The PDK used here is ASAP7 with modified .lib files: the timing, capacitance and power values were changed, while the .lef, .gds and wire RC files are unchanged. All results below are for the modified .lib, and differ from what the original PDK gives.

**src/rtl/axil_pkg.sv**
```systemverilog
// Shared AXI4-Lite response codes and FSM state encodings for the register bridge.
package axil_pkg;

  localparam logic [1:0] AXI_RESP_OKAY   = 2'b00;
  localparam logic [1:0] AXI_RESP_SLVERR = 2'b10;

  typedef enum logic [1:0] {
    W_IDLE   = 2'd0,
    W_UPDATE = 2'd1,
    W_RESP   = 2'd2
  } wr_state_t;

  typedef enum logic {
    R_IDLE = 1'b0,
    R_DATA = 1'b1
  } rd_state_t;

endpackage

```
**src/rtl/axil_strb_merge.sv**
```systemverilog
// Byte-lane merge: each lane whose strobe bit is set takes the new data byte,
// every other lane keeps the old value byte.
module axil_strb_merge #(
  parameter int DATA_WIDTH = 32
) (
  input  logic [DATA_WIDTH-1:0]   old_value,
  input  logic [DATA_WIDTH-1:0]   new_data,
  input  logic [DATA_WIDTH/8-1:0] strb,
  output logic [DATA_WIDTH-1:0]   merged
);

  // Select each byte lane independently from new or old data.
  always_comb begin
    merged = old_value;
    for (int b = 0; b < DATA_WIDTH / 8; b++) begin
      if (strb[b]) merged[b*8 +: 8] = new_data[b*8 +: 8];
    end
  end

endmodule

```
**src/rtl/axil_reg_bridge.sv**
```systemverilog
// AXI4-Lite slave fronting a bank of RW registers. Writes become a single-cycle
// one-hot REG_WEN pulse carrying a byte-merged value; reads return the selected
// REG_VALUE_OUT slice. Read and write paths are independent FSMs.
//
// Handshake rule on every channel: a transfer happens on the rising clock edge
// where VALID and READY are both high. A source holds VALID and its payload
// stable until that edge; here AWREADY/WREADY/ARREADY depend only on FSM state,
// and BVALID/RVALID with their payloads stay stable until BREADY/RREADY.
module axil_reg_bridge
  import axil_pkg::*;
#(
  parameter int DATA_WIDTH = 32,
  parameter int ADDR_WIDTH = 8,
  parameter int NUM_REGS   = 8
) (
  input  logic                           CLK,
  input  logic                           RSTN,
  input  logic [ADDR_WIDTH-1:0]          AWADDR,
  input  logic                           AWVALID,
  output logic                           AWREADY,
  input  logic [DATA_WIDTH-1:0]          WDATA,
  input  logic [DATA_WIDTH/8-1:0]        WSTRB,
  input  logic                           WVALID,
  output logic                           WREADY,
  output logic [1:0]                     BRESP,
  output logic                           BVALID,
  input  logic                           BREADY,
  input  logic [ADDR_WIDTH-1:0]          ARADDR,
  input  logic                           ARVALID,
  output logic                           ARREADY,
  output logic [DATA_WIDTH-1:0]          RDATA,
  output logic [1:0]                     RRESP,
  output logic                           RVALID,
  input  logic                           RREADY,
  output logic [NUM_REGS-1:0]            REG_WEN,
  output logic [DATA_WIDTH-1:0]          REG_VALUE_IN,
  input  logic [NUM_REGS*DATA_WIDTH-1:0] REG_VALUE_OUT,
  output wr_state_t                      dbg_wr_state,
  output rd_state_t                      dbg_rd_state
);

  localparam int STRB_W   = DATA_WIDTH / 8;
  localparam int ADDR_LSB = $clog2(STRB_W);
  localparam int IDX_W    = ADDR_WIDTH - ADDR_LSB;

  // Byte-offset address bits never select anything; they are ignored by design.
  logic unused_addr_bits;
  assign unused_addr_bits = ^{AWADDR[ADDR_LSB-1:0], ARADDR[ADDR_LSB-1:0]};

  // ---------------------------------------------------------------- write path
  wr_state_t             wr_state, wr_next;
  logic                  aw_got, w_got;
  logic                  aw_hs, w_hs;
  logic [IDX_W-1:0]      wr_idx;
  logic [DATA_WIDTH-1:0] w_data;
  logic [STRB_W-1:0]     w_strb;
  logic                  wr_in_range;
  logic [DATA_WIDTH-1:0] wr_old;
  logic [DATA_WIDTH-1:0] wr_merged;

  assign wr_in_range  = 32'(wr_idx) < 32'(NUM_REGS);
  assign dbg_wr_state = wr_state;

  // Current value of the register targeted by the captured write address.
  always_comb begin
    wr_old = '0;
    for (int i = 0; i < NUM_REGS; i++) begin
      if (32'(wr_idx) == i) wr_old = REG_VALUE_OUT[i*DATA_WIDTH +: DATA_WIDTH];
    end
  end

  axil_strb_merge #(
    .DATA_WIDTH (DATA_WIDTH)
  ) u_strb_merge (
    .old_value (wr_old),
    .new_data  (w_data),
    .strb      (w_strb),
    .merged    (wr_merged)
  );

  // Write FSM state register.
  always_ff @(posedge CLK or negedge RSTN) begin
    if (!RSTN) wr_state <= W_IDLE;
    else       wr_state <= wr_next;
  end

  // Write FSM next state and outputs; AW and W are captured independently in idle.
  always_comb begin
    wr_next      = wr_state;
    AWREADY      = 1'b0;
    WREADY       = 1'b0;
    aw_hs        = 1'b0;
    w_hs         = 1'b0;
    BVALID       = 1'b0;
    BRESP        = AXI_RESP_OKAY;
    REG_WEN      = '0;
    REG_VALUE_IN = '0;
    case (wr_state)
      W_IDLE: begin
        AWREADY = !aw_got;
        WREADY  = !w_got;
        aw_hs   = AWVALID && !aw_got;
        w_hs    = WVALID && !w_got;
        if ((aw_got || aw_hs) && (w_got || w_hs)) wr_next = W_UPDATE;
      end
      W_UPDATE: begin
        if (wr_in_range) begin
          for (int i = 0; i < NUM_REGS; i++) REG_WEN[i] = (32'(wr_idx) == i);
          REG_VALUE_IN = wr_merged;
        end
        wr_next = W_RESP;
      end
      W_RESP: begin
        BVALID = 1'b1;
        BRESP  = wr_in_range ? AXI_RESP_OKAY : AXI_RESP_SLVERR;
        if (BREADY) wr_next = W_IDLE;
      end
      default: wr_next = W_IDLE;
    endcase
  end

  // Capture AW/W payloads; the index is held through the response for BRESP.
  always_ff @(posedge CLK or negedge RSTN) begin
    if (!RSTN) begin
      aw_got <= 1'b0;
      w_got  <= 1'b0;
      wr_idx <= '0;
      w_data <= '0;
      w_strb <= '0;
    end else begin
      if (aw_hs) begin
        wr_idx <= AWADDR[ADDR_WIDTH-1:ADDR_LSB];
        aw_got <= 1'b1;
      end
      if (w_hs) begin
        w_data <= WDATA;
        w_strb <= WSTRB;
        w_got  <= 1'b1;
      end
      if (wr_state == W_UPDATE) begin
        aw_got <= 1'b0;
        w_got  <= 1'b0;
      end
    end
  end

  // ----------------------------------------------------------------- read path
  rd_state_t             rd_state, rd_next;
  logic                  ar_hs;
  logic [IDX_W-1:0]      rd_idx;
  logic                  rd_in_range;
  logic [DATA_WIDTH-1:0] rd_sel;

  assign rd_idx       = ARADDR[ADDR_WIDTH-1:ADDR_LSB];
  assign rd_in_range  = 32'(rd_idx) < 32'(NUM_REGS);
  assign dbg_rd_state = rd_state;

  // Readback mux over the packed register values.
  always_comb begin
    rd_sel = '0;
    for (int i = 0; i < NUM_REGS; i++) begin
      if (32'(rd_idx) == i) rd_sel = REG_VALUE_OUT[i*DATA_WIDTH +: DATA_WIDTH];
    end
  end

  // Read FSM state register.
  always_ff @(posedge CLK or negedge RSTN) begin
    if (!RSTN) rd_state <= R_IDLE;
    else       rd_state <= rd_next;
  end

  // Read FSM next state and handshake outputs.
  always_comb begin
    rd_next = rd_state;
    ARREADY = 1'b0;
    RVALID  = 1'b0;
    ar_hs   = 1'b0;
    case (rd_state)
      R_IDLE: begin
        ARREADY = 1'b1;
        ar_hs   = ARVALID;
        if (ARVALID) rd_next = R_DATA;
      end
      R_DATA: begin
        RVALID = 1'b1;
        if (RREADY) rd_next = R_IDLE;
      end
      default: rd_next = R_IDLE;
    endcase
  end

  // Register read data and response at the AR handshake; held while RVALID waits.
  always_ff @(posedge CLK or negedge RSTN) begin
    if (!RSTN) begin
      RDATA <= '0;
      RRESP <= AXI_RESP_OKAY;
    end else if (ar_hs) begin
      RDATA <= rd_in_range ? rd_sel : '0;
      RRESP <= rd_in_range ? AXI_RESP_OKAY : AXI_RESP_SLVERR;
    end
  end

endmodule

```
**config.mk**
```make
export PLATFORM = asap7
export DESIGN_NAME = axil_reg_bridge
export DESIGN_NICKNAME = d
export VERILOG_FILES = /design/src/rtl/axil_pkg.sv /design/src/rtl/axil_strb_merge.sv /design/src/rtl/axil_reg_bridge.sv
export SDC_FILE = /design/constraint.sdc
export NUM_CORES = 1
export LEC_CHECK = 0
export ABC_AREA = 1
export BUFFER_PORTS_ARGS = -buffer_cell BUFx2_ASAP7_75t_R
export CAP_MARGIN = 20
export CORE_MARGIN = 1.5
export CORE_UTILIZATION = 50
export CORNER = WC
export DETAILED_ROUTE_END_ITERATION = 8
export PLACE_DENSITY_LB_ADDON = 0.15
export SYNTH_ARGS = -nofsm -noshare
export SYNTH_HDL_FRONTEND = slang
export SYNTH_SLANG_ARGS = --single-unit
export WC_NLDM_LIB_FILES = /design/modified/asap7sc7p5t_AO_RVT_SS_nldm_211120.lib /design/modified/asap7sc7p5t_INVBUF_RVT_SS_nldm_220122.lib /design/modified/asap7sc7p5t_OA_RVT_SS_nldm_211120.lib /design/modified/asap7sc7p5t_SIMPLE_RVT_SS_nldm_211120.lib /design/modified/asap7sc7p5t_SEQ_RVT_SS_nldm_220123.lib
```
**constraint.sdc**
```tcl
# times in ps, capacitances in fF
create_clock -name CLK -period 725 [get_ports CLK]
set_clock_uncertainty 15 [all_clocks]
set_input_delay 72.5 -clock CLK [delete_from_list [all_inputs] [get_ports CLK]]
set_output_delay 72.5 -clock CLK [all_outputs]
set_load 3 [all_outputs]
```
**asap7_excerpts/config.mk**
```make
# From asap7/config.mk (excerpt)
# A value set with ?= is a default, which the design's own settings replace.
export DONT_USE_CELLS          = *x1p*_ASAP7* *xp*_ASAP7*
export DONT_USE_CELLS          += SDF* ICG*
export IO_PLACER_H             ?= M4
export IO_PLACER_V             ?= M5
export MIN_ROUTING_LAYER       ?= M2
export MIN_CLK_ROUTING_LAYER   ?= M4
export MAX_ROUTING_LAYER       ?= M7
```
**asap7_excerpts/tech.lef**
```lef
# From asap7/lef/asap7_tech_1x_201209.lef (excerpt)
LAYER M1
  TYPE ROUTING ;
  DIRECTION VERTICAL ;
  PITCH 0.036 ;
  WIDTH 0.018 ;
END M1
LAYER M2
  TYPE ROUTING ;
  DIRECTION HORIZONTAL ;
  WIDTH 0.018 ;
  PITCH 0.045 0.036 ;
END M2
LAYER M3
  TYPE ROUTING ;
  DIRECTION VERTICAL ;
  PITCH 0.036 ;
  WIDTH 0.018 ;
END M3
LAYER M4
  TYPE ROUTING ;
  DIRECTION HORIZONTAL ;
  PITCH 0.048 ;
  WIDTH 0.024 ;
END M4
LAYER M5
  TYPE ROUTING ;
  DIRECTION VERTICAL ;
  PITCH 0.048 ;
  WIDTH 0.024 ;
END M5
LAYER M6
  TYPE ROUTING ;
  DIRECTION HORIZONTAL ;
  PITCH 0.064 ;
  WIDTH 0.032 ;
END M6
LAYER M7
  TYPE ROUTING ;
  DIRECTION VERTICAL ;
  PITCH 0.064 ;
  WIDTH 0.032 ;
  TYPE ROUTING ;
  DIRECTION VERTICAL ;
END M7
# From asap7/lef/asap7sc7p5t_28_R_1x_220121a.lef (excerpt)
SITE asap7sc7p5t
  CLASS CORE ;
  SIZE 0.054 BY 0.270 ;
END asap7sc7p5t
```
**asap7_excerpts/setRC.tcl**
```tcl
# From asap7/setRC.tcl (excerpt)
# Resistance in kohm and capacitance in fF, per um of wire. Final timing uses extracted values instead.
set_layer_rc -layer M2 -resistance 4.62311E-02 -capacitance 1.84542E-01
set_layer_rc -layer M3 -resistance 3.63251E-02 -capacitance 1.53955E-01
set_layer_rc -layer M4 -resistance 2.03083E-02 -capacitance 1.89434E-01
set_layer_rc -layer M5 -resistance 1.93005E-02 -capacitance 1.71593E-01
set_layer_rc -layer M6 -resistance 1.18619E-02 -capacitance 1.76146E-01
set_layer_rc -layer M7 -resistance 1.25311E-02 -capacitance 1.47030E-01
set_wire_rc -signal -resistance 3.23151E-02 -capacitance 1.73323E-01
set_wire_rc -clock -resistance 5.13971E-02 -capacitance 1.44549E-01
```
**asap7_excerpts/modified/cells.lib**
```liberty
/* Modified .lib (not the original ASAP7 values) */
/* Excerpt of the modified library that the flow read. Cells: for some kinds of gate, the type with
   the most instances after synthesis (run 1). It also covers part of the worst setup path after
   layout (run 1). Delay tables are given for some arcs of that path, cut to the rows and columns
   near its slews and loads. The other tables are samples, cut to their first index points. Units
   and nominal conditions, the same in each file, are given once. Everything else is left out. */
/* /design/modified/asap7sc7p5t_AO_RVT_SS_nldm_211120.lib (modified) */
library (asap7sc7p5t_AO_RVT_SS_nldm_211120) {
  delay_model : table_lookup;
  capacitive_load_unit (1,ff);
  leakage_power_unit : "1pW";
  time_unit : "1ps";
  voltage_unit : "1V";
  nom_voltage : 0.63;
  lu_table_template (delay_template_7x7_x1) {
    variable_1 : input_net_transition;
    variable_2 : total_output_net_capacitance;
  }
  cell (AOI21x1_ASAP7_75t_R) {
    area : 0.11664;
    leakage_power () {
      value : 886.297;
    }
    pin (Y) {
      direction : output;
      function : "(!A1 * !B) + (!A2 * !B)";
      timing () {
        related_pin : "A2";
        timing_sense : negative_unate;
        timing_type : combinational;
        cell_rise (delay_template_7x7_x1) {
          index_1 ("10, 20, 40, 80");
          index_2 ("0.36, 0.72");
          values ( \
            "14.6029, 17.0669", \
            "17.2452, 19.7632", \
            "20.9594, 23.9842", \
            "25.9162, 29.6966" \
          );
        }
      }
    }
    pin (A1) {
      direction : input;
      capacitance : 0.988272;
      rise_capacitance : 0.979978;
      fall_capacitance : 0.988272;
    }
    pin (A2) {
      direction : input;
      capacitance : 0.849938;
      rise_capacitance : 0.849938;
      fall_capacitance : 0.847779;
    }
    pin (B) {
      direction : input;
      capacitance : 1.0237;
      rise_capacitance : 1.0237;
      fall_capacitance : 1.02167;
    }
  }
}
/* /design/modified/asap7sc7p5t_INVBUF_RVT_SS_nldm_220122.lib (modified) */
library (asap7sc7p5t_INVBUF_RVT_SS_nldm_211120) {
  lu_table_template (delay_template_7x7_x1) {
    variable_1 : input_net_transition;
    variable_2 : total_output_net_capacitance;
  }
  cell (BUFx2_ASAP7_75t_R) {
    area : 0.0729;
    leakage_power () {
      value : 1320.13;
    }
    pin (Y) {
      direction : output;
      function : "A";
      timing () {
        related_pin : "A";
        timing_sense : positive_unate;
        timing_type : combinational;
        cell_rise (delay_template_7x7_x1) {
          index_1 ("20, 40");
          index_2 ("2.88, 5.76, 11.52");
          values ( \
            "57.6795, 73.5374, 104.189", \
            "68.8733, 84.746, 115.26" \
          );
        }
      }
    }
    pin (A) {
      direction : input;
      capacitance : 0.51663;
      rise_capacitance : 0.51663;
      fall_capacitance : 0.516502;
    }
  }
  cell (INVx1_ASAP7_75t_R) {
    area : 0.04374;
    leakage_power () {
      value : 381.865;
    }
    pin (Y) {
      direction : output;
      function : "!A";
      timing () {
        related_pin : "A";
        timing_sense : negative_unate;
        timing_type : combinational;
        cell_rise (delay_template_7x7_x1) {
          index_1 ("5, 10");
          index_2 ("0.72, 1.44, 2.88");
          values ( \
            "14.1092, 20.7651, 33.9078", \
            "16.6218, 23.3236, 36.4814" \
          );
        }
      }
    }
    pin (A) {
      direction : input;
      capacitance : 0.44565;
      rise_capacitance : 0.44565;
      fall_capacitance : 0.445146;
    }
  }
}
/* /design/modified/asap7sc7p5t_OA_RVT_SS_nldm_211120.lib (modified) */
library (asap7sc7p5t_OA_RVT_SS_nldm_211120) {
  lu_table_template (delay_template_7x7_x1) {
    variable_1 : input_net_transition;
    variable_2 : total_output_net_capacitance;
  }
  power_lut_template (power_template_7x7_x1) {
    variable_1 : input_transition_time;
    variable_2 : total_output_net_capacitance;
  }
  cell (OAI21x1_ASAP7_75t_R) {
    area : 0.11664;
    leakage_power () {
      value : 1470.09;
    }
    pin (Y) {
      direction : output;
      function : "(!A1 * !A2) + (!B)";
      timing () {
        related_pin : "A2";
        timing_sense : negative_unate;
        timing_type : combinational;
        cell_rise (delay_template_7x7_x1) {
          index_1 ("40, 80, 160");
          index_2 ("0.72, 1.44");
          values ( \
            "23.7065, 29.1172", \
            "29.3795, 36.2039", \
            "37.0764, 45.5718" \
          );
        }
      }
      internal_power () {
        related_pin : "B";
        when : "(!A1 * A2)";
        rise_power (power_template_7x7_x1) {
          index_1 ("5, 10, 20");
          index_2 ("0.72, 1.44");
          values ( \
            "0.343613, 0.347912", \
            "0.337506, 0.341796", \
            "0.329269, 0.335048" \
          );
        }
      }
    }
    pin (A1) {
      direction : input;
      capacitance : 0.781462;
      rise_capacitance : 0.781462;
      fall_capacitance : 0.774045;
    }
    pin (A2) {
      direction : input;
      capacitance : 0.664519;
      rise_capacitance : 0.664519;
      fall_capacitance : 0.663099;
    }
    pin (B) {
      direction : input;
      capacitance : 0.887346;
      rise_capacitance : 0.886646;
      fall_capacitance : 0.887346;
    }
  }
}
/* /design/modified/asap7sc7p5t_SIMPLE_RVT_SS_nldm_211120.lib (modified) */
library (asap7sc7p5t_SIMPLE_RVT_SS_nldm_211120) {
  lu_table_template (delay_template_7x7_x1) {
    variable_1 : input_net_transition;
    variable_2 : total_output_net_capacitance;
  }
  power_lut_template (power_template_7x7_x1) {
    variable_1 : input_transition_time;
    variable_2 : total_output_net_capacitance;
  }
  cell (AND3x1_ASAP7_75t_R) {
    area : 0.08748;
    leakage_power () {
      value : 1236.4;
    }
    pin (Y) {
      direction : output;
      function : "(A * B * C)";
      timing () {
        related_pin : "A";
        timing_sense : positive_unate;
        timing_type : combinational;
        cell_rise (delay_template_7x7_x1) {
          index_1 ("5, 10, 20");
          index_2 ("0.72, 1.44");
          values ( \
            "32.6866, 38.6328", \
            "33.9204, 39.8316", \
            "36.7486, 42.6771" \
          );
        }
      }
    }
    pin (A) {
      direction : input;
      capacitance : 0.444421;
      rise_capacitance : 0.443107;
      fall_capacitance : 0.444421;
    }
    pin (B) {
      direction : input;
      capacitance : 0.414018;
      rise_capacitance : 0.414018;
      fall_capacitance : 0.406607;
    }
    pin (C) {
      direction : input;
      capacitance : 0.413378;
      rise_capacitance : 0.413378;
      fall_capacitance : 0.404535;
    }
  }
  cell (NAND2x1_ASAP7_75t_R) {
    area : 0.08748;
    leakage_power () {
      value : 540.547;
    }
    pin (Y) {
      direction : output;
      function : "(!A) + (!B)";
      timing () {
        related_pin : "B";
        timing_sense : negative_unate;
        timing_type : combinational;
        cell_fall (delay_template_7x7_x1) {
          index_1 ("40, 80, 160");
          index_2 ("0.72, 1.44, 2.88, 5.76");
          values ( \
            "19.032, 24.4732, 33.0391, 47.0142", \
            "24.3623, 31.8264, 43.6712, 61.1878", \
            "30.6427, 41.0743, 57.3417, 81.6906" \
          );
        }
      }
    }
    pin (A) {
      direction : input;
      capacitance : 0.860156;
      rise_capacitance : 0.860156;
      fall_capacitance : 0.829951;
    }
    pin (B) {
      direction : input;
      capacitance : 0.859733;
      rise_capacitance : 0.859647;
      fall_capacitance : 0.859733;
    }
  }
  cell (NOR2x1_ASAP7_75t_R) {
    area : 0.08748;
    leakage_power () {
      value : 879.144;
    }
    pin (Y) {
      direction : output;
      function : "(!A * !B)";
      internal_power () {
        related_pin : "B";
        rise_power (power_template_7x7_x1) {
          index_1 ("5, 10, 20");
          index_2 ("0.72, 1.44");
          values ( \
            "0.31157, 0.316104", \
            "0.303216, 0.308655", \
            "0.296477, 0.300902" \
          );
        }
      }
    }
    pin (A) {
      direction : input;
      capacitance : 0.940205;
      rise_capacitance : 0.913092;
      fall_capacitance : 0.940205;
    }
    pin (B) {
      direction : input;
      capacitance : 0.955654;
      rise_capacitance : 0.955654;
      fall_capacitance : 0.953931;
    }
  }
  cell (NOR3x1_ASAP7_75t_R) {
    area : 0.16038;
    pin (Y) {
      direction : output;
      function : "(!A * !B * !C)";
      timing () {
        related_pin : "C";
        timing_sense : negative_unate;
        timing_type : combinational;
        cell_rise (delay_template_7x7_x1) {
          index_1 ("20, 40, 80");
          index_2 ("2.88, 5.76, 11.52");
          values ( \
            "32.6419, 49.4646, 82.9709", \
            "36.5291, 53.376, 86.9207", \
            "42.1942, 60.1746, 93.7864" \
          );
        }
      }
    }
    pin (A) {
      direction : input;
      capacitance : 1.23665;
      rise_capacitance : 1.23665;
      fall_capacitance : 1.23195;
    }
    pin (B) {
      direction : input;
      capacitance : 1.19875;
      rise_capacitance : 1.16281;
      fall_capacitance : 1.19875;
    }
    pin (C) {
      direction : input;
      capacitance : 1.15363;
      rise_capacitance : 1.11065;
      fall_capacitance : 1.15363;
    }
  }
  cell (OR4x1_ASAP7_75t_R) {
    area : 0.10206;
    leakage_power () {
      value : 692.077;
    }
    pin (Y) {
      direction : output;
      function : "(A) + (B) + (C) + (D)";
      timing () {
        related_pin : "A";
        timing_sense : positive_unate;
        timing_type : combinational;
        cell_rise (delay_template_7x7_x1) {
          index_1 ("5, 10, 20");
          index_2 ("0.72, 1.44, 2.88");
          values ( \
            "17.3999, 21.8045, 30.2427", \
            "19.0913, 23.4968, 31.981", \
            "22.2827, 26.6973, 35.0834" \
          );
        }
      }
    }
    pin (A) {
      direction : input;
      capacitance : 0.548448;
      rise_capacitance : 0.548448;
      fall_capacitance : 0.545658;
    }
    pin (B) {
      direction : input;
      capacitance : 0.504781;
      rise_capacitance : 0.498446;
      fall_capacitance : 0.504781;
    }
    pin (C) {
      direction : input;
      capacitance : 0.500794;
      rise_capacitance : 0.492968;
      fall_capacitance : 0.500794;
    }
    pin (D) {
      direction : input;
      capacitance : 0.519697;
      rise_capacitance : 0.510138;
      fall_capacitance : 0.519697;
    }
  }
  cell (TIEHIx1_ASAP7_75t_R) {
    area : 0.04374;
    leakage_power () {
      value : 0.722253;
    }
    pin (H) {
      direction : output;
      function : "1";
    }
  }
}
/* /design/modified/asap7sc7p5t_SEQ_RVT_SS_nldm_220123.lib (modified) */
library (asap7sc7p5t_SEQ_RVT_SS_nldm_220123) {
  lu_table_template (delay_template_7x7) {
    variable_1 : input_net_transition;
    variable_2 : total_output_net_capacitance;
  }
  power_lut_template (passive_power_template_7x1) {
    variable_1 : input_transition_time;
  }
  cell (DFFASRHQNx1_ASAP7_75t_R) {
    area : 0.37908;
    leakage_power () {
      value : 2122.33;
    }
    pin (QN) {
      direction : output;
      function : "IQN";
      timing () {
        related_pin : "CLK";
        timing_sense : non_unate;
        timing_type : rising_edge;
        cell_fall (delay_template_7x7) {
          index_1 ("40, 80");
          index_2 ("1.44, 2.88");
          values ( \
            "161.372, 183.828", \
            "178.834, 201.292" \
          );
        }
      }
    }
    pin (CLK) {
      direction : input;
      capacitance : 0.420963;
      rise_capacitance : 0.420963;
      fall_capacitance : 0.420394;
      internal_power () {
        when : "(!D * !RESETN * !SETN * !QN)";
        rise_power (passive_power_template_7x1) {
          index_1 ("5, 10, 20");
          values ( \
            "0.335383, 0.3329, 0.328965" \
          );
        }
      }
    }
    pin (D) {
      direction : input;
      capacitance : 0.511977;
      rise_capacitance : 0.511977;
      fall_capacitance : 0.506042;
    }
    pin (RESETN) {
      direction : input;
      capacitance : 0.682904;
      rise_capacitance : 0.682904;
      fall_capacitance : 0.680034;
    }
    pin (SETN) {
      direction : input;
      capacitance : 0.995618;
      rise_capacitance : 0.995618;
      fall_capacitance : 0.995123;
    }
    ff (IQN,IQNN) {
      clear : "!SETN";
      clocked_on : "CLK";
      next_state : "!D";
      preset : "!RESETN";
    }
  }
}
```
# results with the modified .lib
======== Word-level counts from Yosys, hierarchy flattened ========
Cells that the tools add are included.
word-level totals
  bits in registers ....................... 81
  bits of input ports ..................... 315
  output and inout bits ................... 84
  logic and storage cells ................. 89
operators by class
  magnitude comparators ................... 2
  eq/ne operators ......................... 18
  mux-type cells .......................... 46
  bitwise operators ....................... 1
  reductions and logical operators ........ 13
operators with widths
  kind                                                 number
  2-to-1 mux 32 bit                                    19
  equality test 6 x 3 -> 1 bit, second input constant  8
  2-to-1 mux 8 bit                                     6
  equality test 6 x 2 -> 1 bit, second input constant  4
  2-to-1 mux 1 bit                                     14
  equality test 6 x 1 -> 1 bit, second input constant  2
  zero test 6 bit                                      2
  < comparator 6 x 4 -> 1 bit, second input constant   2
  2-to-1 mux 2 bit                                     5
  case mux 2 bit (3 select lines)                      1
  inequality test 2 bit, second input constant         2
  nonzero test 2 bit                                   2
  logical AND 1 bit                                    3
  equality test 2 x 1 -> 1 bit, second input constant  1
  equality test 2 bit, second input constant           1
  zero test 1 bit                                      2
  zero test 2 bit                                      1
  logical OR 1 bit                                     2
  case mux 1 bit (2 select lines)                      1
  AND reduction 2 bit                                  1
  NOT 1 bit                                            1

======== Longest topological paths before layout ========
Gate-level depths: netlist (run 1).
  word-level depth ........................ 12
  gate-level depth with buffers ........... 9
  mapped depth without buffers ............ 8

======== Hierarchy ========
From an unflattened synthesis (run 1), not the netlist that was laid out.
unflattened totals
  cells, all modules ...................... 1,403
  area total of the unflattened synthesis .. 158.266 um^2
modules (own cells, without submodules)
  module           instances  cells an instance  area an instance (um^2)
  axil_reg_bridge  1          1,299              148.002
  axil_strb_merge  1          104                10.264

======== Worst setup path after synthesis (run 1) ========
OpenSTA, ideal clock, no wires.
  path type ............................... reg2out
  start point ............................. reg wr_idx[0]
  end point ............................... out REG_VALUE_IN[14]
  data arrival time ....................... 518.2 ps
  required time ........................... 637.5 ps
  slack ................................... 119.3 ps
  cell stages (with the launch flop) ...... 8
  buffers on the path ..................... 1
  path through ............................ DFFASRHQNx1 INVx1 NOR3x1 NAND2x2 BUFx2 OAI21x1 AOI21x1 AOI21x1
between the ends
  word-level cells in the longest chain between the ends .. 12
RTL lines
  element                         RTL line                text
  start, declared                 axil_reg_bridge.sv:54   logic [IDX_W-1:0] wr_idx;
  start signal, assigned          axil_reg_bridge.sv:132  wr_idx <= AWADDR[ADDR_WIDTH-1:ADDR_LSB];
  zero test 6 bit                 axil_reg_bridge.sv:68   if (32'(wr_idx) == i) wr_old = REG_VALUE_OUT[i*DATA_WIDTH +: DATA_WIDTH];
  2-to-1 mux 32 bit (8 in a row)  axil_reg_bridge.sv:68
  2-to-1 mux 8 bit                axil_strb_merge.sv:16   if (strb[b]) merged[b*8 +: 8] = new_data[b*8 +: 8];
  2-to-1 mux 32 bit *             axil_reg_bridge.sv:107  if (wr_in_range) begin
  2-to-1 mux 32 bit *             axil_reg_bridge.sv:98   case (wr_state)
  end, declared                   axil_reg_bridge.sv:36   output logic [DATA_WIDTH-1:0] REG_VALUE_IN,
Mark *: on every way between the ends. The rest lies on a longest branch, timed or not.

======== Worst setup path in the final report (run 1) ========
  start point ............................. reg wr_idx[1]
  end point ............................... out REG_VALUE_IN[11]
Same word-level chain as after synthesis.

======== Cells and area after synthesis (run 1), for the excerpt's cell types ========
instances and area
  library cell                   number  total area (um^2)
  NOR2x1                         247     21.608
  INVx1                          226     9.885
  OAI21x1                        166     19.362
  AOI21x1                        106     12.364
  NAND2x1                        101     8.835
  NOR3x1                         93      14.915
  DFFASRHQNx1                    80      30.326
  BUFx2                          56      4.082
  AND3x1                         46      4.024
  OR4x1                          3       0.306
  TIEHIx1                        1       0.044
  types not in the excerpt (19)  304     31.274
  all cells                      1,429   157.027

======== Worst setup path after layout (run 1), arc by arc ========
With extracted wires. A load is pins plus wire; the timer also models wire resistance, so a delay can differ from the table's value at that load.
launch
  path type ............................... reg2out
  clock arrival at the launching flip-flop .. 171.0 ps
arcs
  library cell  arc      transitions  wire delay to the input (ps)  input transition (ps)  fanout  load capacitance (fF)  arc delay (ps)  arrival at the output (ps)
  DFFASRHQNx1   CLK->QN  rise->fall   0.0                           70.0                   3       2.55                   191.7           362.6
  BUFx2         A->Y     fall->fall   0.1                           90.2                   1       1.55                   87.4            450.2
  NOR3x1        C->Y     fall->rise   0.3                           30.6                   4       5.48                   49.6            500.0
  BUFx6f        A->Y     rise->rise   0.6                           85.6                   13      18.34                  98.0            598.6
  NAND2x1       B->Y     rise->fall   5.4                           89.8                   3       2.61                   42.9            646.9
  OAI21x1       A2->Y    fall->rise   0.1                           50.8                   1       0.96                   27.2            674.2
  OAI21x1       A2->Y    rise->fall   0.1                           32.8                   1       2.74                   27.8            702.0
  AOI21x1       A2->Y    fall->rise   0.9                           36.7                   1       0.71                   23.2            726.1
  BUFx2         A->Y     rise->rise   0.1                           26.6                   1       3.18                   62.9            789.1
at the end point
  data arrival time ....................... 789.4 ps
  required time ........................... 637.5 ps
  slack ................................... -151.9 ps

# results with the modified .lib
==> summary.md, run 1 <==
| Metric | Value |
|---|---|
| Cell Area, Synth | `157 um2` |
| Placed Instances | `1984` |
| Largest net degree at the start of global routing | `59` |
| Setup CP Type | `reg -> out` |
| Fmax achieved | `1.14 GHz` |
| Final setup vio count | `40` |
| Hold Fails Final Rpt | `0` |
| WP data required | `638 ps` |
| Slew margin rel. | `0.0929` |
| Total track usage | `0.157` |
| CTS Buf Count | `9` |
| CTS tree | `done` |
| P&R area growth vs syn | `41.1%` |
| WL per Instance | `roughly 2.4 um` |
| Syn avg cell area | `roughly 0.11 um2` |
| Min Tclk post-route | `877 ps` |
| Clk slew on worst S/H paths | `around 70 ps` |
| Synth Instances | `roughly 1400` |
| Clock tree sinks | `80` |
| Core Area | `between 300 and 400 um2` |
| Drt drc | `0` |
| # Max-Cap Violations | `0` |
| IO Count | `about 400` |
| M3 WL | `2.76 mm` |
| Vias per std cell | `approximately 6.8` |
| CP max stage delay | `192 ps` |
| Non-Filler Instances | `2364` |
| First-pass GRT wire length | `8.46 mm` |
| Vias | `about 16000` |
| # rows | `65` |
| Antenna diodes | `0` |
| PortBufs | `~390` |
| Outcome | `finished, violations left` |
| DRT Wirelength | `approximately 5.7 mm` |
| DR iter-0 viols | `between 150 and 200` |
| Yosys cell types | `30` |
| Longest Clk Path Bufs | `2` |
| Gr ovfl total | `0` |
| RSZ-0062 raised after global routing | `yes` |
| DRT Pass-1 Iters | `4` |
| CP Capture Type | `output port` |
| Synthesis Warnings | `1` |
| Vias in the first global route | `approximately 16000` |
| Post-DP HPWL | `between 4 and 5 mm` |
| Worst path slowest cell | `DFFASRHQNx1` |
| Max Slew Vio Count | `0` |
| DIE AREA | `between 400 and 500 um2` |
| Max VDD drop | `between 0.002 and 0.0025 V` |
| Root Driver | `BUFx4` |
| Post-detailed-route count of antenna-violating nets | `0` |
| Share of cells above drive strength 1 | `0.427` |
| Power per Cell Area | `4430 nW/um2` |
| Cell chain of the critical path | `BUFx2 > NOR3x1 > BUFx6f > NAND2x1 > OAI21x1 > OAI21x1 > AOI21x1 > BUFx2` |
| Failing checks | `setup timing` |
| Wl on M2 | `approximately 1.7 mm` |
| M4 wire length | `roughly 830 um` |
| Max H-tree Level | `3` |
| #FFs+latches synth | `80` |
| Die H | `roughly 21 um` |
| Initial Util | `0.507` |
| Worst skew pair latency | `~170 ps` |
| Lkg Pwr | `approximately 1900 nW` |
| Final #Nets | `2544` |
| Worst setup slack after placement | `between 15 and 20 ps` |
| Crit path DAT | `between 700 and 800 ps` |
| GP Congestion | `just over 0.6` |
| HP Class | `in -> reg` |
| Worst-path maximum fanout | `13` |
| Die width | `20.7 um` |
| CP Launch Type | `flop` |
| Final worst slack | `-152 ps` |
| Seq/Total Area, Yosys | `0.193` |
| Worst-Margin Slew | `290 ps` |
| Fin crit share | `1.21` |
final cells by class:
cell class / instances / area [um2]
multi-input cells: 1011 / 108
repair buffers: 809 / 63.7
fillers: 1762 / 88.4
flip-flops and latches: 80 / 30.3
tie cells: 82 / 3.59
clock buffers: 9 / 0.919
well taps: 130 / 3.79
clock inverters: 7 / 0.787
inverters: 236 / 10.7
worst paths after layout:
path	startpoint	to	slack (ps)	cells after the start
worst max-delay path	wr_idx[1]	REG_VALUE_IN[11]	-152	8
worst min-delay path	REG_VALUE_OUT[185]	RDATA[25]	12	6
worst max register to register	dbg_rd_state	RDATA[23]	41	7
worst min register to register	RRESP[1]	RRESP[1]	134	2
max in group asynchronous	RSTN	RDATA[2]	525	5
min in group asynchronous	RSTN	dbg_rd_state	31	5
worst max-delay path: cells and delay by family (launching register included):
family	cells	cell delay [ps]
flip-flops	1	192
buffers and inverters	3	248
AND/OR/NAND/NOR	2	92
AO/OA/AOI/OAI	3	78
through the flow:
stage	hold WS, ps	utilization	cell area, um2	total power [mW]	setup TNS (ps)
global placement	65.0	0.615	190	0.790	0
global route	0.358	0.715	222	1.01	-6569
floorplan	12.9	-	161	0.679	0
finish	12.0	0.715	222	0.981	-5319
detailed placement	64.9	0.615	190	0.795	0
CTS	2.05	0.714	221	0.973	-5295
where the power goes:
part | switching (mW) | internal (mW) | total [mW]
registers | 0.0246 | 0.239 | 0.264
clock network | 0.0423 | 0.0303 | 0.0726
logic | 0.312 | 0.331 | 0.645
cells in the final DEF, fill, tap and decap left out, types with 3 or more instances in the layout:
cell type and instances:
BUFx2 747, NOR2x1 245, INVx1 223, OAI21x1 166
AOI21x1 106, NAND2x1 99, NOR3x1 93, AO21x1 89
DFFASRHQNx1 80, TIEHIx1 80, OA21x2 57, AND3x1 45
AND2x2 40, BUFx6f 35, NAND3x1 30, AND4x1 16
BUFx3 11, INVx2 10, BUFx4 10, BUFx12f 9
NOR2x2 6, NAND2x2 6, INVx5 3, INVx8 3
OR4x1 3, OAI22x1 3, BUFx4f 3, BUFx5 3
synth_stat cells, drive strengths merged:
cell	instances	area [um2]
AND3	46	4.02
OAI22	3	0.437
NAND2	105	9.42
INV	236	10.5
NOR2	251	22.2
AOI221	1	0.204
OAI21	166	19.4
AND4	16	1.63
AND2	42	3.79
DFFASRHQN	80	30.3
NOR3	93	14.9
OA21	57	5.82
BUF	100	8.60
OR2	2	0.175
AO21	89	7.79
OR4	3	0.306
TIEHI	1	0.0437
TIELO	1	0.0437
AOI21	106	12.4
NAND3	31	5.10
routing by layer:
layer	track usage	vias up	part of all wire
M2	0.319	8345	0.30
M6	0	0	0.0012
M3	0.329	1373	0.49
M1	-	6104	-
M7	0	-	0
M4	0.0572	256	0.15
M5	0.0570	2	0.065
cell families after synthesis:
family / synth area share
buffers and inverters: 0.122
DFF: 0.193
other: 0.000557
and+or+nand+nor: 0.392
AOI/OAI and AO/OA: 0.293
flip-flops by register name, indices dropped and copies added, names as in the netlist:
signal and cells:
RDATA 32, w_got 1, w_data 32, dbg_wr_state 2, RRESP 1, aw_got 1, dbg_rd_state 1, wr_idx 6
w_strb 4
timing repair:
| action | CTS | global route |
|---|---|---|
| endpoints found under the setup margin | 40 | 40 |
| hold buffers | 344 | 0 |
| pin swaps | 3 | 0 |
| hold endpoints to repair | 102 | 0 |
| setup buffers | 15 | 1 |
| cloned | 4 | 0 |
Power figures use the tool's default switching activity.
==> run 2: changes to the inputs <==
--- a/config.mk
+++ b/config.mk
@@ -5,7 +5,7 @@
 export SDC_FILE = /design/constraint.sdc
 export NUM_CORES = 1
 export LEC_CHECK = 0
-export ABC_AREA = 1
+export ABC_AREA = 0
 export BUFFER_PORTS_ARGS = -buffer_cell BUFx2_ASAP7_75t_R
 export CAP_MARGIN = 20
 export CORE_MARGIN = 1.5
@@ -13,6 +13,7 @@
 export CORNER = WC
 export DETAILED_ROUTE_END_ITERATION = 8
 export PLACE_DENSITY_LB_ADDON = 0.15
+export SLEW_MARGIN = 20
 export SYNTH_ARGS = -nofsm -noshare
 export SYNTH_HDL_FRONTEND = slang
 export SYNTH_SLANG_ARGS = --single-unit
# results with the modified .lib
==> run 2 against run 1 <==
Against the previous run:
- the run still ends with setup timing unresolved
- power fell by 4.3%
- sequential share of layout area rose by 3.1 points
- worst hold slack got worse by 4.6 ps
- sequential cell count did not move
- sequential power rose by 6%
- first-iteration DRC count rose to 3.2 times the previous value
- final cell count fell by 24%
- synthesized cell count fell by 33%
- die area fell by 20%
- non-clock buffer count fell by 34
- clock power fell by 1%
- via count fell by 5.7%
- critical path type unchanged
- critical endpoint is now REG_VALUE_IN[28]
==> summary.md, run 2 <==
| Metric | Value |
|---|---|
| Outcome | `finished, violations left` |
| Failing checks | `setup timing` |
| Min Tclk post-route | `894 ps (+17.4 ps)` |
| PortBufs | `392 (unchanged)` |
| Fmax achieved | `1.12 GHz (-1.9%)` |
| Max VDD drop | `0.00210 V (-4.6%)` |
| Most frequent cells in the layout | `683 x BUFx2, 108 x AO32x1, 80 x DFFASRHQNx1, 80 x TIEHIx1, 77 x AO21x1` |
| Yosys cell types | `40 (+33%)` |
| Max Slew Vio Count | `0 (unchanged)` |
| Die width | `18.5 um (-11%)` |
| Power Total | `939 uW (-4.3%)` |
| Lkg Pwr | `1530 nW (-18%)` |
| GP Congestion | `0.644 (+3.2%)` |
| Fillers | `1169 (-34%)` |
| R2r setup slk | `28 ps (-12 ps)` |
| Final #Nets | `1997 (-22%)` |
| CP Launch Type | `flop` |
| Share of cells above drive strength 1 | `0.570 (+0.143)` |
| Root Driver | `BUFx4` |
| Vias in the first global route | `13500 (-13%)` |
| First-pass GRT wire length | `7.99 mm (-5.5%)` |
| Final setup vio count | `40 (unchanged)` |
| Regs by FF count | `RDATA: 32 flops, w_data: 32 flops, wr_idx: 6 flops` |
| Top cell type's share of synthesized area | `0.253 (+0.0597)` |
| Max H-tree Level | `3 (unchanged)` |
| # Max-Cap Violations | `0 (unchanged)` |
| Simple-Gate Fraction of Synth Area | `0.179 (-0.213)` |
| Hold_sp | `REG_VALUE_OUT[209]` |
| Adder-Cell Fraction of Synth Area | `0 (unchanged)` |
| CTS tree | `done` |
| Post-detailed-route count of antenna-violating nets | `0 (unchanged)` |
| Longest Clk Path Bufs | `2 (unchanged)` |
| Reg2reg end | `w_data[20]` |
| Die H | `18.5 um (-11%)` |
| # rows | `56 (-14%)` |
| Wl on M2 | `1.50 mm (-11%)` |
| Drt drc | `0 (unchanged)` |
| CP Capture Type | `output port` |
| Synthesis Warnings | `1 (unchanged)` |
| R2R depth | `5 (-2)` |
| Fin crit share | `1.23 (+0.0239)` |
| Initial Util | `0.514 (+0.00691)` |
| Syn avg cell area | `0.125 um2 (+14%)` |
| CTS Buf Count | `9 (unchanged)` |
| Compound-Gate Fraction of Synth Area | `0.436 (+0.144)` |
| WHS Endpoint | `RDATA[17]` |
| #FFs+latches synth | `80 (unchanged)` |
| Setup CP Type | `reg -> out` |
| Top_reg_cell synth | `DFFASRHQNx1` |
| RSZ-0062 raised after global routing | `yes` |
| Seq/Total Area, Yosys | `0.253 (+0.0597)` |
| WHS Path Cells | `5 (-1)` |
| Top cells by area, synth | `DFFASRHQNx1 25%, AO32x1 11%, BUFx2 6.4%, AO221x1 6.2%, AO21x1 5.6%` |
| M3 WL | `2.47 mm (-11%)` |
| Area share of xor/xnor cells in the synthesized design | `0 (unchanged)` |
| P&R area growth vs syn | `50.3%` |
| M4 wire length | `1.23 mm (+48%)` |
| Setup TNS | `-5445 ps (-126 ps)` |
| Core Area | `234 um2 (-25%)` |
| Vias per std cell | `8.43 (+24%)` |
| Cell Area, Synth | `120 um2 (-24%)` |
| Commonest non-fill, non-tap cell in the layout | `BUFx2` |
| Top sig layer | `M7` |
| Worst-path maximum fanout | `10 (-3)` |
| Worst reg2reg path startpoint | `dbg_wr_state[0]` |
| Largest family of logic cells by synthesized area | `compound AO/OA/AOI/OAI gates` |
| Gr ovfl total | `0 (unchanged)` |
| Clk slew on worst S/H paths | `74 ps (+4 ps)` |
| DR iter-0 viols | `632 (+220%)` |
| Async S/R FF share, synth | `1.00 (unchanged)` |
| Hold Fails Final Rpt | `0 (unchanged)` |
| Power per Cell Area | `5210 nW/um2 (+18%)` |
| IO Count | `399 (unchanged)` |
| DRT Wirelength | `5.72 mm (+1.1%)` |
| Cell chain of the critical path | `AND4x2 > BUFx3 > BUFx2 > AO32x1 > OR4x1 > OA211x2 > BUFx6f` |
| Top cells by instance count after synthesis | `108 x AO32x1, 106 x BUFx2, 80 x DFFASRHQNx1, 77 x AO21x1, 59 x INVx1` |
| Worst-Margin Slew | `254 ps (-36.5 ps)` |
| Worst path slowest cell | `DFFASRHQNx1` |
| Largest net degree at the start of global routing | `52 (-12%)` |
| WL per Instance | `3.18 um (+33%)` |
| DRT Pass-1 Iters | `5 (+1)` |
| Slew margin rel. | `0.207 (+0.114)` |
| DIE AREA | `342 um2 (-20%)` |
| Vias | `15200 (-5.7%)` |
| Most frequent cell after synthesis | `AO32x1` |
| Antenna diodes | `0 (unchanged)` |
| Post-DP HPWL | `3.72 mm (-15%)` |
| Final worst slack | `-169 ps (-17.4 ps)` |
| Synth Instances | `961 (-33%)` |
| HP Class | `in -> reg` |
| Clock tree sinks | `80 (unchanged)` |
| WP data required | `638 ps (about the same)` |
| Leading area contributor after synthesis | `DFFASRHQNx1` |
| Worst skew pair latency | `174 ps (about the same)` |
| Total track usage | `0.189 (+0.0326)` |
| CP max stage delay | `197 ps (+5 ps)` |
| Crit path DAT | `807 ps (+17 ps)` |
## run 2: cell types whose count changed after synthesis, moves of 84 or more
| cell | previous run | this run |
|---|---|---|
| AOI21x1 | 106 | 22 |
| INVx1 | 226 | 59 |
| NOR2x1 | 247 | 40 |
| OAI21x1 | 166 | 0 |
| AO32x1 | 0 | 108 |
| NOR3x1 | 93 | 1 |
## run 2: cell type report
class / instances / area, um2 / share of cell area
multi-input cells: 672 / 76.3 / 0.423
repair buffers: 775 / 61.7 / 0.342
flip-flops and latches: 80 / 30.3 / 0.168
tie cells: 82 / 3.59 / 0.0199
well taps: 112 / 3.27 / 0.0181
inverters: 62 / 2.84 / 0.0158
clock inverters: 7 / 1.33 / 0.00736
clock buffers: 9 / 0.919 / 0.00510
## run 2: worst max-delay path, delay by kind of cell, from the launching register on
family          cells  cell delay [ps]
flops               1              197
buf+inv             3              192
simple gates        2              129
compound gates      2              109
## run 2: stage by stage
step / setup slack, ps / cells / utilization / area, um2 / hold WS, ps
floorplan: 68.2 / 1041 / - / 123 / 12.9
global placement: -16.7 / 1438 / 0.630 / 147 / 83.1
detailed placement: -15.5 / 1438 / 0.630 / 147 / 82.4
CTS: -163 / 1784 / 0.760 / 178 / 0.444
global route: -188 / 1799 / 0.772 / 180 / 0.348
finish: -169 / 1799 / 0.772 / 180 / 7.42
## run 2: cells by family (layout without fill, tap and decap cells)
group                  after synthesis  after routing
DFF                                 80             80
and+or+nand+nor                    235            242
buffers and inverters              214            853
other                                2             82
AOI/OAI and AO/OA                  430            430
## run 2: routing by layer
layer,vias to the layer above,global-route usage
M6,2,0
M5,12,0.0941
M4,431,0.104
M7,-,0
M2,7517,0.386
M1,5090,-
M3,2118,0.352
## run 2: repair_timing
action / 4_1_cts / 5_1_grt
setup endpoints to repair: 40 / 41
hold endpoints to repair: 127 / 5
hold buffers: 299 / 5
gates cloned: 11 / 3
setup buffers: 20 / 5
pin swaps: 24 / 18
## run 2: how the worst max path moves through the flow
stage                    startpoint          endpoint  cells past startpoint
floorplan           dbg_wr_state[1]  REG_VALUE_IN[21]                      7
global placement          wr_idx[1]  REG_VALUE_IN[10]                      6
detailed placement        wr_idx[1]  REG_VALUE_IN[10]                      6
CTS                       wr_idx[4]  REG_VALUE_IN[12]                      7
global route              wr_idx[4]  REG_VALUE_IN[28]                      7
finish                    wr_idx[4]  REG_VALUE_IN[28]                      7
## run 2: power breakdown
part           internal (mW)  total (mW)  switching, mW  leakage [nW]
Sequential             0.245       0.280         0.0353           102
Combinational          0.338       0.587          0.247          1410
Clock                 0.0298      0.0719         0.0420          17.2
==> run 3: changes to the inputs <==
--- a/config.mk
+++ b/config.mk
@@ -5,7 +5,7 @@
 export SDC_FILE = /design/constraint.sdc
 export NUM_CORES = 1
 export LEC_CHECK = 0
-export ABC_AREA = 0
+export ABC_AREA = 1
 export BUFFER_PORTS_ARGS = -buffer_cell BUFx2_ASAP7_75t_R
 export CAP_MARGIN = 20
 export CORE_MARGIN = 1.5
# results with the modified .lib
==> run 3 against run 2 <==
Against the previous run:
- the run still ends with setup timing unresolved
- critical path type unchanged
- clock-buffer cell count did not move
- sequential power fell by 6%
- core utilization fell by 3.9 points
- final area rose by 26%
- die area rose by 26%
- wire length rose by 2.1%
- critical path depth rose by 1
- global-route usage fell by 3.2 points
- power rose by 8.1%
- combinational power rose by 16%
- via count rose by 8.4%
- final cell count rose by 33%
==> summary.md, run 3 (synthesized netlist as in run 1, its figures left out) <==
| Metric | Value |
|---|---|
| Outcome | `finished, violations left` |
| Failing checks | `setup timing` |
| Worst setup endpoint | `REG_VALUE_IN[5]` |
| Post-layout util | `0.733 (-0.0392)` |
| Antenna diodes | `0 (unchanged)` |
| Setup CP Type | `reg -> out` |
| M4 wire length | `863 um (-30%)` |
| Power per Cell Area | `4470 nW/um2 (-14%)` |
| Max H-tree Level | `3 (unchanged)` |
| DRT Pass-1 Iters | `4 (-1)` |
| Vias | `16400 (+8.4%)` |
| Crit path DAT | `790 ps (-16 ps)` |
| HP Class | `in -> reg` |
| Fmax achieved | `1.14 GHz (+1.9%)` |
| Pint | `622 uW (+1.5%)` |
| Worst-Margin Slew | `251 ps (-2.41 ps)` |
| Vias in the first global route | `15600 (+15%)` |
| Sequential share of power | `0.260 (-0.039)` |
| Hold_sp | `REG_VALUE_OUT[249]` |
| # Max-Cap Violations | `0 (unchanged)` |
| DIE AREA | `429 um2 (+26%)` |
| DR iter-0 viols | `257 (-59%)` |
| R2r setup slk | `39 ps (+11 ps)` |
| Final worst slack | `-153 ps (+16.5 ps)` |
| Final #Nets | `2566 (+28%)` |
| Regs by FF count | `RDATA: 32 flops, w_data: 32 flops, wr_idx: 6 flops` |
| Power Total | `1.01 mW (+8.1%)` |
| Reg2reg end | `RDATA[26]` |
| Placed Instances | `1986 (+38%)` |
| RSZ-0062 raised after global routing | `yes` |
| Worst reg2reg path startpoint | `dbg_rd_state` |
| P&R area growth vs syn | `44.6%` |
| Wl on M2 | `1.73 mm (+15%)` |
| Max Slew Vio Count | `0 (unchanged)` |
| Worst-path maximum fanout | `9 (-1)` |
| Non-Filler Instances | `2386 (+33%)` |
| Root Driver | `BUFx4` |
| Placed Area | `191 um2 (+30%)` |
| Post-detailed-route count of antenna-violating nets | `0 (unchanged)` |
| # rows | `65 (+16%)` |
| Psw | `391 uW (+20%)` |
| Largest net degree at the start of global routing | `59 (+13%)` |
| Share of cells above drive strength 1 | `0.433 (-0.137)` |
| Vias per std cell | `6.89 (-18%)` |
| PortBufs | `392 (unchanged)` |
| Most frequent cells in the layout | `726 x BUFx2, 245 x NOR2x1, 222 x INVx1` |
| CTS tree | `done` |
| Total track usage | `0.158 (-0.0315)` |
| Gr ovfl total | `0 (unchanged)` |
| GP Congestion | `0.624 (-3.1%)` |
| Die H | `20.7 um (+12%)` |
| IO Count | `399 (unchanged)` |
| DRT Wirelength | `5.85 mm (+2.1%)` |
| M3 WL | `2.84 mm (+15%)` |
| CP Launch Type | `flop` |
| Slew margin rel. | `0.215 (+0.00753)` |
| CP Capture Type | `output port` |
| Sw Share | `0.385 (+0.0392)` |
| WP data required | `638 ps (about the same)` |
| Fin crit share | `1.21 (-0.0227)` |
| Worst skew pair latency | `171 ps (-2 ps)` |
| Min Tclk post-route | `878 ps (-16.5 ps)` |
| Hold slack | `14.4 ps (+6.94 ps)` |
| Max VDD drop | `0.00200 V (-5.0%)` |
| Die width | `20.7 um (+12%)` |
| Lkg Pwr | `2010 nW (+31%)` |
| WL per Instance | `2.45 um (-23%)` |
| Drt drc | `0 (unchanged)` |
| Setup TNS | `-5260 ps (+185 ps)` |
| Worst setup slack after placement | `17.3 ps (+32.8 ps)` |
| Clk slew on worst S/H paths | `70 ps (-4 ps)` |
| CTS Buf Count | `9 (unchanged)` |
| Initial Util | `0.507 (-0.00691)` |
| Comb power frac | `0.668 (+0.043)` |
| Clock group share of total power | `0.072 (-0.004)` |
| Core Area | `310 um2 (+33%)` |
| Commonest non-fill, non-tap cell in the layout | `BUFx2` |
| R2R depth | `7 (+2)` |
| Hold Fails Final Rpt | `0 (unchanged)` |
| First-pass GRT wire length | `8.49 mm (+6.3%)` |
| Post-DP HPWL | `4.41 mm (+18%)` |
| Longest Clk Path Bufs | `2 (unchanged)` |
| Final setup vio count | `40 (unchanged)` |
| Clock tree sinks | `80 (unchanged)` |
| Worst setup path start | `wr_idx[0]` |
| Post-Layout Inst Area | `227 um2 (+26%)` |
## run 3: timing repair
item	4_1_cts	5_1_grt
pin swaps	3	3
cloned	4	7
setup buffers	12	14
endpoints found under the setup margin	40	40
hold endpoints to repair	103	1
hold buffers	344	1
## run 3: worst min-delay path by stage
stage          slack (ps)            to  cells after the start
2_1_floorplan          13      RDATA[0]                      0
3_3_place_gp           65  dbg_rd_state                      1
3_5_place_dp           65  dbg_rd_state                      1
4_1_cts               0.4     RDATA[25]                      6
5_1_grt                 2     RDATA[25]                      6
6_report               14     RDATA[25]                      6
## run 3: worst max-delay path, stage by stage, from the launching register on
cell and delay (ps):
DFFASRHQNx1 208, INVx2 64, NOR3x2 46, NAND2x2 59, BUFx6f 87, OAI21x1 24, AOI21x1 28, AOI21x1 28
BUFx2 69
## run 3: routing by layer
layer  GRT usage  part of all wire
M4        0.0623              0.15
M3         0.330              0.49
M7             0                 0
M5        0.0631             0.070
M6             0                 0
M2         0.313              0.30
## run 3: layout make-up
class                   instances  area [um2]
tie cells                      82        3.59
inverters                     236        10.7
repair inverters                1       0.146
clock inverters                 7       0.787
fillers                      1747        82.9
clock buffers                   9       0.919
repair buffers                828        68.4
multi-input cells            1013         108
flip-flops and latches         80        30.3
well taps                     130        3.79
## run 3: power groups by stage
stage	sequential [mW]	combinational, mW	clock [mW]
2_1_floorplan	0.266	0.414	0
3_3_place_gp	0.268	0.523	0
3_5_place_dp	0.269	0.527	0
4_1_cts	0.263	0.638	0.0731
5_1_grt	0.266	0.701	0.0764
6_report	0.264	0.678	0.0727
